===== config.mk =====
export PLATFORM = asap7
export DESIGN_NAME = instr_loader
export DESIGN_NICKNAME = d
export VERILOG_FILES = /design/src/rtl/instr_loader.sv
export SDC_FILE = /design/constraint.sdc
export NUM_CORES = 1
export LEC_CHECK = 0
export BUFFER_PORTS_ARGS = -buffer_cell BUFx2_ASAP7_75t_R
export CAP_MARGIN = 40
export CORE_MARGIN = 0.5
export CORE_UTILIZATION = 59
export CORNER = TC
export DETAILED_ROUTE_END_ITERATION = 7
export GPL_TIMING_DRIVEN = 0
export HOLD_SLACK_MARGIN = 15.0
export PLACE_DENSITY = 0.85
export RECOVER_POWER = 100
export SLEW_MARGIN = 20
export SYNTH_ARGS = -nofsm -noshare
export SYNTH_HDL_FRONTEND = slang
export SYNTH_SLANG_ARGS = --single-unit

===== constraint.sdc =====
# times in ps, capacitances in fF
create_clock -name clk_i -period 795 [get_ports clk_i]
set_input_delay 159 -clock clk_i [delete_from_list [all_inputs] [get_ports clk_i]]
set_output_delay 159 -clock clk_i [all_outputs]
set_load 2 [all_outputs]

===== src/rtl/instr_loader.sv =====
// Byte-serial program loader: takes a length-prefixed, big-endian byte stream and
// writes 32-bit words into instruction memory while holding the CPU in reset.
module instr_loader #(
  parameter logic [31:0] ADDR_BASE = 32'h0000_0000,
  parameter int          MAX_WORDS = 256
) (
  input  logic        clk_i,
  input  logic        rst_i,
  input  logic        start_i,
  input  logic        in_valid_i,
  input  logic [7:0]  in_data_i,
  output logic        in_ready_o,
  output logic        wr_en_o,
  output logic [31:0] wr_addr_o,
  output logic [31:0] wr_data_o,
  output logic        cpu_hold_o,
  output logic        done_o,
  output logic        err_o,
  output logic [15:0] word_cnt_o
);

  localparam logic [16:0] MAX_LEN = 17'(MAX_WORDS);

  typedef enum logic [2:0] {
    IDLE,
    LEN_HI,
    LEN_LO,
    DATA,
    WRITE,
    DONE,
    ERR
  } state_t;

  state_t      state, state_n;
  logic [15:0] len_q, len_n, len_full;
  logic [1:0]  byte_idx_q, byte_idx_n;
  logic [23:0] shift_q, shift_n;
  logic [31:0] wr_addr_n, wr_data_n;
  logic [15:0] word_cnt_n;
  logic        accept;
  logic        settled;
  logic        in_ready_n, wr_en_n, cpu_hold_n, done_n, err_n;

  assign accept = in_valid_i & in_ready_o;

  always_ff @(posedge clk_i or posedge rst_i) begin
    if (rst_i) begin
      state      <= IDLE;
      len_q      <= '0;
      byte_idx_q <= '0;
      shift_q    <= '0;
      in_ready_o <= 1'b0;
      wr_en_o    <= 1'b0;
      wr_addr_o  <= ADDR_BASE;
      wr_data_o  <= '0;
      cpu_hold_o <= 1'b1;
      done_o     <= 1'b0;
      err_o      <= 1'b0;
      word_cnt_o <= '0;
    end else begin
      state      <= state_n;
      len_q      <= len_n;
      byte_idx_q <= byte_idx_n;
      shift_q    <= shift_n;
      in_ready_o <= in_ready_n;
      wr_en_o    <= wr_en_n;
      wr_addr_o  <= wr_addr_n;
      wr_data_o  <= wr_data_n;
      cpu_hold_o <= cpu_hold_n;
      done_o     <= done_n;
      err_o      <= err_n;
      word_cnt_o <= word_cnt_n;
    end
  end

  always_comb begin
    state_n    = state;
    len_n      = len_q;
    byte_idx_n = byte_idx_q;
    shift_n    = shift_q;
    wr_addr_n  = wr_addr_o;
    wr_data_n  = wr_data_o;
    word_cnt_n = word_cnt_o;
    len_full   = {len_q[15:8], in_data_i};

    case (state)
      IDLE, DONE, ERR: begin
        if (start_i) begin
          state_n    = LEN_HI;
          wr_addr_n  = ADDR_BASE;
          word_cnt_n = '0;
        end
      end
      LEN_HI: begin
        if (accept) begin
          len_n[15:8] = in_data_i;
          state_n     = LEN_LO;
        end
      end
      LEN_LO: begin
        if (accept) begin
          len_n      = len_full;
          byte_idx_n = '0;
          if (len_full == 16'd0)
            state_n = DONE;
          else if ({1'b0, len_full} > MAX_LEN)
            state_n = ERR;
          else
            state_n = DATA;
        end
      end
      DATA: begin
        // wr_data_o only changes when a full word is ready, so it never glitches.
        if (accept) begin
          byte_idx_n = byte_idx_q + 2'd1;
          if (byte_idx_q == 2'd3) begin
            wr_data_n = {shift_q, in_data_i};
            state_n   = WRITE;
          end else begin
            shift_n = {shift_q[15:0], in_data_i};
          end
        end
      end
      WRITE: begin
        wr_addr_n  = wr_addr_o + 32'd4;
        word_cnt_n = word_cnt_o + 16'd1;
        state_n    = (word_cnt_n == len_q) ? DONE : DATA;
      end
      default: state_n = IDLE;
    endcase
  end

  // Release is reported one cycle after DONE is entered, and withdrawn on the start edge.
  always_comb begin
    settled    = (state == DONE) && (state_n == DONE);
    in_ready_n = (state_n == LEN_HI) || (state_n == LEN_LO) || (state_n == DATA);
    wr_en_n    = (state_n == WRITE);
    err_n      = (state_n == ERR);
    done_n     = settled;
    cpu_hold_n = !settled;
  end

endmodule


# Yosys cells after proc, flatten, opt, wreduce, memory -nomap -nowiden

Cells that the tools add are included.

Mux-type cells: 18
$lt $le $gt $ge: 1
Reduce and logical (&&, ||, !) cells: 15
Add/sub/neg operators: 3
Bitwise logic cells: 3
Equal/unequal tests: 17

Operator list:

| kind                    | number |
|---|---|
| $pmux W32 S2            | 1 |
| $add A32 B3 Y32 const B | 1 |
| $mux W32                | 1 |
| $pmux W16 S2            | 1 |
| $mux W3                 | 8 |
| $eq A3 B3 Y1 const B    | 6 |
| $add A16 B1 Y16 const B | 1 |
| $eq A16 B16 Y1          | 1 |
| $gt A16 B9 Y1 const B   | 1 |
| $logic_not A16 Y1       | 1 |
| $mux W16                | 1 |
| $pmux W8 S2             | 1 |
| $pmux W3 S5             | 1 |
| $eq A3 B2 Y1 const B    | 4 |
| $reduce_and A3 Y1       | 4 |
| $mux W8                 | 1 |
| $eq A3 B1 Y1 const B    | 2 |
| $ne A2 B2 Y1 const B    | 3 |
| $mux W2                 | 2 |
| $pmux W2 S2             | 1 |
| $reduce_and A2 Y1       | 2 |
| $reduce_bool A2 Y1      | 2 |
| $logic_not A3 Y1        | 1 |
| $reduce_or A3 Y1        | 1 |
| 7 further kinds         | 9 |

Word-level logic and storage cells: 70
Flip-flop bits (word level): 130

# Longest topological paths before layout

Gate-level depths: netlist of the first run.

Depth in word-level cells: 8
Gate-level depth with buffers: 8
Depth with buffers taken out: 6

# Worst setup path before layout of the first run

Ideal clock, no wire load.

Kind: reg-to-reg
Start point: register word_cnt_o[5]
End point: register in_ready_o
Library setup time: 8.7 ps
Stages on the path, launching flop included: 9
Clock period less this slack: 371.0 ps
Path buffers: 2
Setup slack: 424.0 ps
Arrival: 362.3 ps
Cells stage by stage: DFFASRHQNx1 BUFx6f OR5x2 OR4x1 BUFx6f OR4x1 XNOR2x1 OR4x1 OA221x2

Cells in the longest elaborated chain, start to end: 7

RTL lines:

| item                                                | line | source |
|---|---|---|
| start: declaration                                  | 19   | `output logic [15:0] word_cnt_o` |
| start signal: assignment                            | 72   | `word_cnt_o <= word_cnt_n;` |
| $add A16 B1 Y16 (*)                                 | 126  | `word_cnt_n = word_cnt_o + 16'd1;` |
| $eq A16 B16 Y1 (*)                                  | 127  | `state_n = (word_cnt_n == len_q) ? DONE : DATA;` |
| $mux W3 (*)                                         | 127  |  |
| $pmux W3 S5 (*)                                     | 86   | `case (state)` |
| $eq A3 B1 Y1 / $eq A3 B2 Y1 (equally long branches) | 136  | `in_ready_n = (state_n == LEN_HI) \|\| (state_n == LEN_LO) \|\| (state_n == DATA);` |
| $logic_or A1 B1 Y1                                  | 136  |  |
| $logic_or A1 B1 Y1 (*)                              | 136  |  |
| net in_ready_n                                      | 42   | `logic in_ready_n, wr_en_n, cpu_hold_n, done_n, err_n;` |
| end signal: assignment                              | 65   | `in_ready_o <= in_ready_n;` |
| end: declaration                                    | 12   | `output logic in_ready_o,` |

Mark *: on every way through the listed nets, which the timed path passes. The rest lies on a longest branch.
A chain may end at the register's enable or synchronous reset.

# Final worst setup path of the first run

Same ends and word-level chain as after synthesis.

==> out/qor.yml, run 1 <==
drive_above_1_share_pct: 33.68
dieWidth_um: 13.94
fin_tns_setup_ps: 0
timing_worst_setup_path_type: "reg2reg"
worstSetupStartpointType: "flop"
max_freq_mhz: 2422
synth_ff_type: "DFFASRHQNx1"
path_cells: "BUFx2 -> OR5x1 -> OR4x1 -> BUFx2 -> OR4x1 -> XNOR2x1 -> OR4x1 -> OA221x2"
root_buffer: "BUFx4"
firstDrtPassIters: 4
cts.sinks: 128
drt-vias-per-instance: 6.838
grt_max_degree: 51
cts_buffers: 17
clock_latency_ps: 85
wl_um: 1883
hold_class: "reg2reg"
timing.final.crit_share_pct: 51.93
final_cell_mix: "BUFx2, DFFASRHQNx1, TIEHIx1, INVx1, OA21x2"
drc: 0
preCtsSetupSlack_ps: 370.2
power_density_nw_per_um2: 6426
synth.distinct_cells: 33
start_util_pct: 60.59
io_pins: 97
vias: 7200
grt_pass1_vias: 6528
yosys_warnings: 1
dp_hpwl_um: 1375
yosysSeqAreaShare_pct: 49.10
status: "complete, no violations"
vdd_drop_max_mv: 1.978
end_kind: "flop"
hold_viol_final: 0
grt_util_all_layers_pct: 12.27
clk_pin_slew_worst_paths_ps: 14
diodes: 0
cts_tree: "built"
setup_ws_ps: 382.2
arrival_ps: 489
grt_pass1_wl_um: 3066
gr-total-overflow: 0
ant_nets: 0
max-cap-violations: 0
hold_slack_ps: 59.79
final_common_cell: "BUFx2"
synthCells: 703
crit_required_ps: 871
io_buffers: 94
leakagePower_nw: 90.55
postSynthAreaPerCell_um2: 0.1406
ctsResizeCount: 0
final_util_pct: 73.05
synthesis.area_um2: 98.82
coreArea_um2: 163.1
slew_headroom_pct: 12.61
fin_nets: 958
worst_pin_slew_ps: 279.6
synthArstFlopShare_pct: 100.0
crit_buf_inv: 2
crit_family: "simple AND/OR/NAND/NOR gates"
setup_viol: 0
ctsHoldBuffers: 0
drt_iter0_drc: 205
finalPower_mw: 0.7656
cpPeakStageDelay_ps: 70
routedWlPerCell_um: 1.788
finalClockSkew_ps: 5.670
crit_fanout: 9
fin_crit_ps: 412.8
cp_common_cell: "OR4x1"
area_growth_pct: 20.55
postCtsSetupRepairBufs: 0
clock_path_buffers: 2
place.gp.congestion: 0.5695
die_y_um: 13.94
grt_setup_unrepaired: "false"
synth_seq_cells: 128
die_area_um2: 194.4
slew_violations: 0
cp_slowest_cell: "OR5x1"
h-tree-depth: 4
row_count: 47
==> sequential cells by signal, indices dropped and copies added (netlist names) <==
name and count:
wr_addr_o 30, done_o 1, wr_data_o 32, err_o 1, wr_en_o 1, in_ready_o 1, cpu_hold_o 1, byte_idx_q 2
shift_q 24, len_q 16, state 3, word_cnt_o 16
==> report_power, final <==
| group | leakage (nW) | switching (mW) | internal [mW] |
|---|---|---|---|
| Combinational | 61.7 | 0.141 | 0.144 |
| Clock | 7.42 | 0.0778 | 0.122 |
| Sequential | 21.4 | 0.0420 | 0.239 |
| Total | 90.6 | 0.260 | 0.505 |
==> per-stage QoR <==
step / area, um2 / std cells
2_1_floorplan: 104.4 / 831
3_3_place_gp: 114.0 / 1019
3_5_place_dp: 114.9 / 1021
4_1_cts: 120.1 / 1053
5_1_grt: 119.1 / 1053
6_report: 119.1 / 1053
==> synthesized netlist by cell type (18+ instances only) <==
cell	n	area [um2]
OA21x2	75	7.655
DFFASRHQNx1	128	48.52
OR3x1	30	2.624
NAND2x1	60	5.249
AND2x2	24	2.100
INVx1	111	4.855
AOI21x1	21	2.449
AND3x1	29	2.537
BUFx2	31	2.260
NOR2x1	18	1.575
OAI21x1	18	2.100
OR2x2	21	1.837
AO21x1	52	4.549
==> cell families after synthesis <==
family,share of synthesized area (%)
XOR/XNOR,3.113
AO/OA/AOI/OAI,19.59
buffers and inverters,7.878
other,0.08852
flip-flops,49.10
AND/OR/NAND/NOR,20.23
==> worst reg2reg max path, stage delays in order, from the launching register on <==
cell and delay [ps]:
DFFASRHQNx1 54, BUFx2 33, OR5x1 71, OR4x1 46
BUFx2 33, OR4x1 55, XNOR2x1 28, OR4x1 45
OA221x2 39
==> cell type report <==
class / count / area [um2]
Buffer: 37 / 2.712
Sequential cell: 128 / 48.52
Tap cell: 94 / 2.741
Fill cell: 905 / 43.96
Clock inverter: 7 / 0.5540
Inverter: 111 / 4.855
Tie cell: 130 / 5.686
Clock buffer: 25 / 4.651
Multi-Input combinational cell: 425 / 42.41
Timing Repair Buffer: 96 / 6.998
==> path summary, 6_finish.rpt <==
kind                               start            end  slack (ps)  cells past startpoint
setup / recovery           word_cnt_o[5]     in_ready_o         382                      8
hold / removal               shift_q[15]    shift_q[23]          60                      1
setup reg to reg           word_cnt_o[5]     in_ready_o         382                      8
hold reg to reg              shift_q[15]    shift_q[23]          60                      1
max in group asynchronous          rst_i     cpu_hold_o         426                      3
min in group asynchronous          rst_i  wr_addr_o[25]         146                      2
==> per-layer routing <==
| layer | GRT usage, % | wire, um |
|---|---|---|
| M7 | 0 | 0 |
| M6 | 0 | 0 |
| M5 | 3.745 | 53 |
| M4 | 2.793 | 198 |
| M3 | 24.12 | 956 |
| M2 | 29.80 | 675 |
Note: power is estimated with default switching activity, not from simulation.
==> run 2, diff against run 1 <==
Clock period 795 ps to 400 ps, I/O delays scaled along.
==> run 2 against run 1 <==
Compared with the run above:
- die area unchanged
- cell count increased by 0.38%
- hold slack got worse by 32 ps
- clock skew decreased by 0.39 ps
- first-iteration DRC count increased by 36%
- core utilization increased by 0.38 points
- combinational power increased by 99%
- via count about the same
- sequential share of layout area decreased by 0.21 points
- critical path type unchanged
- largest power group unchanged
==> out/qor.yml, run 2 (synthesis results as in run 1) <==
vias: 7201  # +0.014%
worstSetupStartpointType: "flop"
cpPeakStageDelay_ps: 79  # +10 ps
crit_fanout: 8  # -1
io_buffers: 94  # unchanged
grt_pass1_vias: 6573  # +0.69%
whs_endpoint: "len_q[13]"
largest_reg_flops: 32  # unchanged
diodes: 0  # unchanged
r2r_setup_slack_ps: 9  # -373 ps
slew_violations: 0  # unchanged
drt_iter0_drc: 278  # +36%
fin_nets: 963  # +0.52%
fin_tns_setup_ps: 0  # unchanged
dieWidth_um: 13.94  # unchanged
cp_slowest_cell: "DFFASRHQNx1"
crit_family: "simple AND/OR/NAND/NOR gates"
row_count: 47  # unchanged
area_growth_pct: 21.17
finalClockSkew_ps: 5.277  # -0.3936 ps
grt_max_degree: 61  # +20%
final_cell_mix: "BUFx2, DFFASRHQNx1, TIEHIx1, INVx1, OA21x2"
h-tree-depth: 4  # unchanged
gr-total-overflow: 0  # unchanged
path_cells: "OR5x1 -> OR5x1 -> OR4x1 -> BUFx2 -> OR3x1 -> OA211x2 -> AO21x1"
cts_buffers: 17  # unchanged
hold_viol_final: 0  # unchanged
crit_buf_inv: 1  # -1
cts_tree: "built"
timing.final.crit_share_pct: 97.76  # +46 points
final_common_cell: "BUFx2"
hold_class: "in2reg"
start_util_pct: 60.59  # unchanged
leakagePower_nw: 92.01  # +1.6%
hold_path_depth: 2  # +1
crit_required_ps: 475  # -396 ps
finalInstanceArea_um2: 119.7  # +0.51%
status: "complete, no violations"
dp_hpwl_um: 1363  # -0.88%
clock_latency_ps: 83  # -2 ps
drc: 0  # unchanged
reg2reg_from: "wr_addr_o[6]"
regMostFlops: "wr_data_o"
firstDrtPassIters: 4  # unchanged
grt_util_all_layers_pct: 12.38  # +0.11 points
finalPower_mw: 1.531  # +100%
power_density_nw_per_um2: 12780  # +99%
worst_pin_slew_ps: 239.5  # -40.17 ps
root_buffer: "BUFx4"
die_y_um: 13.94  # unchanged
vdd_drop_max_mv: 4.546  # +130%
setup_viol: 0  # unchanged
fillCellCount: 861  # -4.9%
reg2regPathDepth: 7  # -1
cts.sinks: 128  # unchanged
arrival_ps: 466  # -23 ps
clock_path_buffers: 2  # unchanged
io_pins: 97  # unchanged
fin_crit_ps: 391.0  # -21.81 ps
drive_above_1_share_pct: 34.06  # +0.38 points
max_freq_mhz: 2557  # +5.6%
end_kind: "flop"
timing_worst_setup_path_type: "reg2reg"
reg_top3: "wr_data_o: 32 flops, wr_addr_o: 30 flops, shift_q: 24 flops"
r2r-end: "wr_addr_o[30]"
worstHoldStart: "in_data_i[5]"
cp_common_cell: "OR5x1"
coreArea_um2: 163.1  # unchanged
grt_setup_unrepaired: "false"
clk_pin_slew_worst_paths_ps: 15  # about the same
dpl_cell_area_um2: 114.9  # about the same
max-cap-violations: 0  # unchanged
slew_headroom_pct: 25.17  # +13 points
ant_nets: 0  # unchanged
die_area_um2: 194.4  # unchanged
drt-vias-per-instance: 6.813  # -0.36%
grt_pass1_wl_um: 3111  # +1.5%
place.gp.congestion: 0.5649  # -0.81%
wl_um: 1890  # +0.37%
routedWlPerCell_um: 1.788  # about the same
-- run 2: changes by cell type in the layout (fill, tap and decap cells not counted), sizes merged --
cell / change
BUF: +5
INV: -1
-- run 2: worst max path at each step --
stage,from,endpoint,slack (ps),depth (start not counted)
finish,wr_addr_o[6],wr_addr_o[30],9,7
global route,word_cnt_o[5],in_ready_o,2,8
CTS,word_cnt_o[7],in_ready_o,4,7
detailed placement,word_cnt_o[5],in_ready_o,12,8
global placement,rst_i,cpu_hold_o,-0.8,2
floorplan,word_cnt_o[5],in_ready_o,29,8
-- run 2: power breakdown --
part	internal, mW	switching [mW]
registers	0.476	0.0834
clock network	0.252	0.154
logic	0.286	0.280
-- run 2: layout make-up --
| type | instances | area [um2] | share of cell area [%] |
|---|---|---|---|
| tap | 94 | 2.741 | 2.289 |
| clock inverter | 6 | 0.4957 | 0.4140 |
| clock buffer | 25 | 4.811 | 4.018 |
| inverter | 111 | 4.855 | 4.055 |
| buffer | 37 | 2.785 | 2.326 |
| timing repair buffer | 101 | 7.421 | 6.197 |
| multi-input combinational | 425 | 42.43 | 35.43 |
| sequential | 128 | 48.52 | 40.52 |
| tie | 130 | 5.686 | 4.749 |
-- run 2: per-stage QoR --
| step | worst slack [ps] | std cells | hold slack, ps | util (%) |
|---|---|---|---|---|
| 4_1_cts | 3.671 | 1053 | 20.78 | 73.78 |
| 3_3_place_gp | -0.7712 | 1019 | 63.33 | 69.92 |
| 3_5_place_dp | 12.01 | 1021 | 63.54 | 70.48 |
| 6_report | 8.970 | 1057 | 28.07 | 73.42 |
| 2_1_floorplan | 29.00 | 831 | 61.00 | - |
| 5_1_grt | 1.680 | 1057 | 23.01 | 73.42 |
-- run 2: timing repair --
action / in CTS / in global routing
setup endpoints to repair: 0 / 1
resized for setup: 0 / 0
hold buffers: 1 / 0
hold endpoints to repair: 16 / 0
setup buffers: 0 / 4
-- run 2: worst register-to-register path, delay by kind of cell (launching register included) --
| kind | cells | stage delay, ps |
|---|---|---|
| AO/OA/AOI/OAI | 2 | 60 |
| flip-flops | 1 | 79 |
| AND/OR/NAND/NOR | 4 | 213 |
| buffers and inverters | 1 | 31 |
-- run 2: layer usage --
| layer | share of wire, % | global-route usage [%] | wire length [um] | up-vias |
|---|---|---|---|---|
| M5 | 2.4 | 3.424 | 46 | 0 |
| M7 | 0 | 0 | 0 | - |
| M1 | - | - | - | 2682 |
| M2 | 36 | 30.12 | 672 | 3967 |
| M6 | 0 | 0 | 0 | 0 |
| M3 | 51 | 24.59 | 967 | 484 |
| M4 | 11 | 2.814 | 204 | 68 |
==> run 3, diff against run 2 <==
Settings changed: CORE_UTILIZATION 59 to 44, PLACE_DENSITY 0.85 to 0.68.
==> run 3 against run 2 <==
Compared with the run above:
- cell count is 1.6% higher
- fmax increased by 0.56%
- global-route usage down 3.0 points
- critical path depth unchanged
- setup slack improved by 2.2 ps
- highest routed layer unchanged
==> out/qor.yml, run 3 (synthesis results as in run 1) <==
status: "complete, no violations"
coreArea_um2: 221.3  # +36%
p_clk_share_pct: 25.8  # -0.7 points
final_common_cell: "BUFx2"
worstHoldStart: "in_data_i[3]"
worst_pin_slew_ps: 260.2  # +20.71 ps
path_cells: "OR5x1 -> OR5x1 -> OR4x1 -> BUFx2 -> OR3x1 -> OA211x2 -> AO21x1"
grt_max_degree: 59  # -3.3%
worstSetupStartpointType: "flop"
leakagePower_nw: 91.80  # -0.23%
hold_class: "in2reg"
largest_reg_flops: 32  # unchanged
dpl_cell_area_um2: 115.4  # +0.41%
regMostFlops: "wr_data_o"
die_y_um: 15.99  # +15%
dieWidth_um: 15.99  # +15%
timing.final.crit_share_pct: 97.21  # -0.55 points
clk_pin_slew_worst_paths_ps: 16  # about the same
cts_buffers: 17  # unchanged
start_util_pct: 44.65  # -16 points
io_pins: 97  # unchanged
grt_pass1_wl_um: 3150  # +1.3%
p_sw_share_pct: 35.10  # +1.3 points
whs_endpoint: "shift_q[3]"
drc: 0  # unchanged
setup_ws_ps: 11.16  # +2.187 ps
cts.sinks: 128  # unchanged
vias: 7175  # -0.36%
intPower_mw: 0.9830  # -3.0%
arrival_ps: 466  # about the same
ant_nets: 0  # unchanged
vdd_drop_max_mv: 3.853  # -15%
setup_viol: 0  # unchanged
cts_tree: "built"
cp_slowest_cell: "DFFASRHQNx1"
reg2regPathDepth: 7  # unchanged
firstDrtPassIters: 4  # unchanged
power_density_nw_per_um2: 12600  # -1.5%
slew_headroom_pct: 18.69  # -6.5 points
r2r_setup_slack_ps: 11  # +2 ps
clock_latency_ps: 85  # +2 ps
place.gp.congestion: 0.5388  # -4.6%
reg_top3: "wr_data_o: 32 flops, wr_addr_o: 30 flops, shift_q: 24 flops"
end_kind: "flop"
area_growth_pct: 21.69
gr-total-overflow: 0  # unchanged
ctsResizeCount: 0  # unchanged
cpPeakStageDelay_ps: 79  # about the same
grt_util_all_layers_pct: 9.390  # -3.0 points
hold_slack_ps: 26.86  # -1.207 ps
crit_fanout: 8  # unchanged
routedWlPerCell_um: 1.815  # +1.5%
finalInstanceArea_um2: 120.3  # +0.43%
die_area_um2: 255.6  # +31%
root_buffer: "BUFx4"
final_cell_mix: "BUFx2, DFFASRHQNx1, TIEHIx1, INVx1, OA21x2"
max_freq_mhz: 2572  # +0.56%
drive_above_1_share_pct: 34.13  # +0.068 points
slew_violations: 0  # unchanged
placedCellCount: 1037  # +1.6%
grt_setup_unrepaired: "false"
pwr-share-seq_pct: 36.9  # +0.4 points
grt_pass1_vias: 6323  # -3.8%
crit_required_ps: 477  # +3 ps
cp_common_cell: "OR5x1"
layout.cells.non_filler: 1074  # +1.6%
timing_worst_setup_path_type: "reg2reg"
finalClockSkew_ps: 6.602  # +1.325 ps
row_count: 55  # +17%
dp_hpwl_um: 1400  # +2.7%
hold_path_depth: 2  # unchanged
fin_crit_ps: 388.8  # -2.187 ps
drt-vias-per-instance: 6.681  # -1.9%
power.switching_mw: 0.5317  # +2.7%
reg2reg_from: "wr_addr_o[6]"
pwr-share-comb_pct: 37.3  # +0.3 points
wl_um: 1949  # +3.1%
r2r-end: "wr_addr_o[28]"
max-cap-violations: 0  # unchanged
drt_iter0_drc: 191  # -31%
preCtsSetupSlack_ps: 10.42  # -1.596 ps
fin_nets: 963  # unchanged
h-tree-depth: 4  # unchanged
io_buffers: 94  # unchanged
diodes: 0  # unchanged
hold_viol_final: 0  # unchanged
clock_path_buffers: 2  # unchanged
## run 3: cell count changes in the layout (fill, tap and decap cells not counted), moves of 3 or more
cell,previous run,this run
INVx3,2,5
INVx5,0,3
BUFx10,21,18
INVx4,4,0
## run 3: repair_timing
item,4_1_cts,5_1_grt
setup endpoints to repair,0,2
hold buffers,1,1
endpoints found under the hold margin,15,4
setup buffers,0,3
## run 3: layout make-up
| type | count | area (um2) |
|---|---|---|
| fillers | 1249 | 101.1 |
| flip-flops and latches | 128 | 48.52 |
| multi-input cells | 425 | 42.43 |
| repair buffers | 101 | 7.421 |
| tie cells | 130 | 5.686 |
| inverters | 111 | 4.855 |
| clock buffers | 22 | 4.097 |
| well taps | 110 | 3.208 |
| plain buffers | 37 | 2.901 |
| clock inverters | 10 | 1.137 |
## run 3: worst max path at each step
stage / endpoint / from / slack, ps / cells past startpoint
2_1_floorplan: in_ready_o / word_cnt_o[5] / 29 / 8
3_3_place_gp: cpu_hold_o / rst_i / -9 / 2
3_5_place_dp: state[2] / word_cnt_o[7] / 10 / 7
4_1_cts: in_ready_o / word_cnt_o[7] / 4 / 7
5_1_grt: in_ready_o / word_cnt_o[1] / 2 / 8
6_report: wr_addr_o[28] / wr_addr_o[6] / 11 / 7
## run 3: critical path, delay by kind of cell (launching register included)
| kind | cells | cell delay, ps |
|---|---|---|
| buffers and inverters | 1 | 30 |
| flip-flops | 1 | 79 |
| AND/OR/NAND/NOR | 4 | 210 |
| AO/OA/AOI/OAI | 2 | 60 |
## run 3: power groups by stage
stage / clock [mW] / sequential (mW) / combinational, mW
global placement: 0 / 0.566 / 0.562
finish: 0.391 / 0.559 / 0.565
detailed placement: 0 / 0.566 / 0.567
floorplan: 0 / 0.551 / 0.461
global route: 0.406 / 0.566 / 0.592
CTS: 0.393 / 0.559 / 0.569
## run 3: through the flow
| stage | TNS [ps] | utilization, % | power (mW) |
|---|---|---|---|
| finish | 0 | 54.33 | 1.515 |
| detailed placement | 0 | 52.15 | 1.133 |
| global route | 0 | 54.33 | 1.564 |
| floorplan | 0 | - | 1.012 |
| global placement | -8.695 | 51.73 | 1.128 |
| CTS | 0 | 54.55 | 1.522 |
## run 3: routing by layer
layer  GRT usage [%]  routed length (um)  part of all wire [%]
M2             23.97                 816                    42
M3             17.52                 929                    48
M4             2.771                 157                   8.1
M5             2.243                  45                   2.3
M6                 0                   0                     0
M7                 0                   0                     0
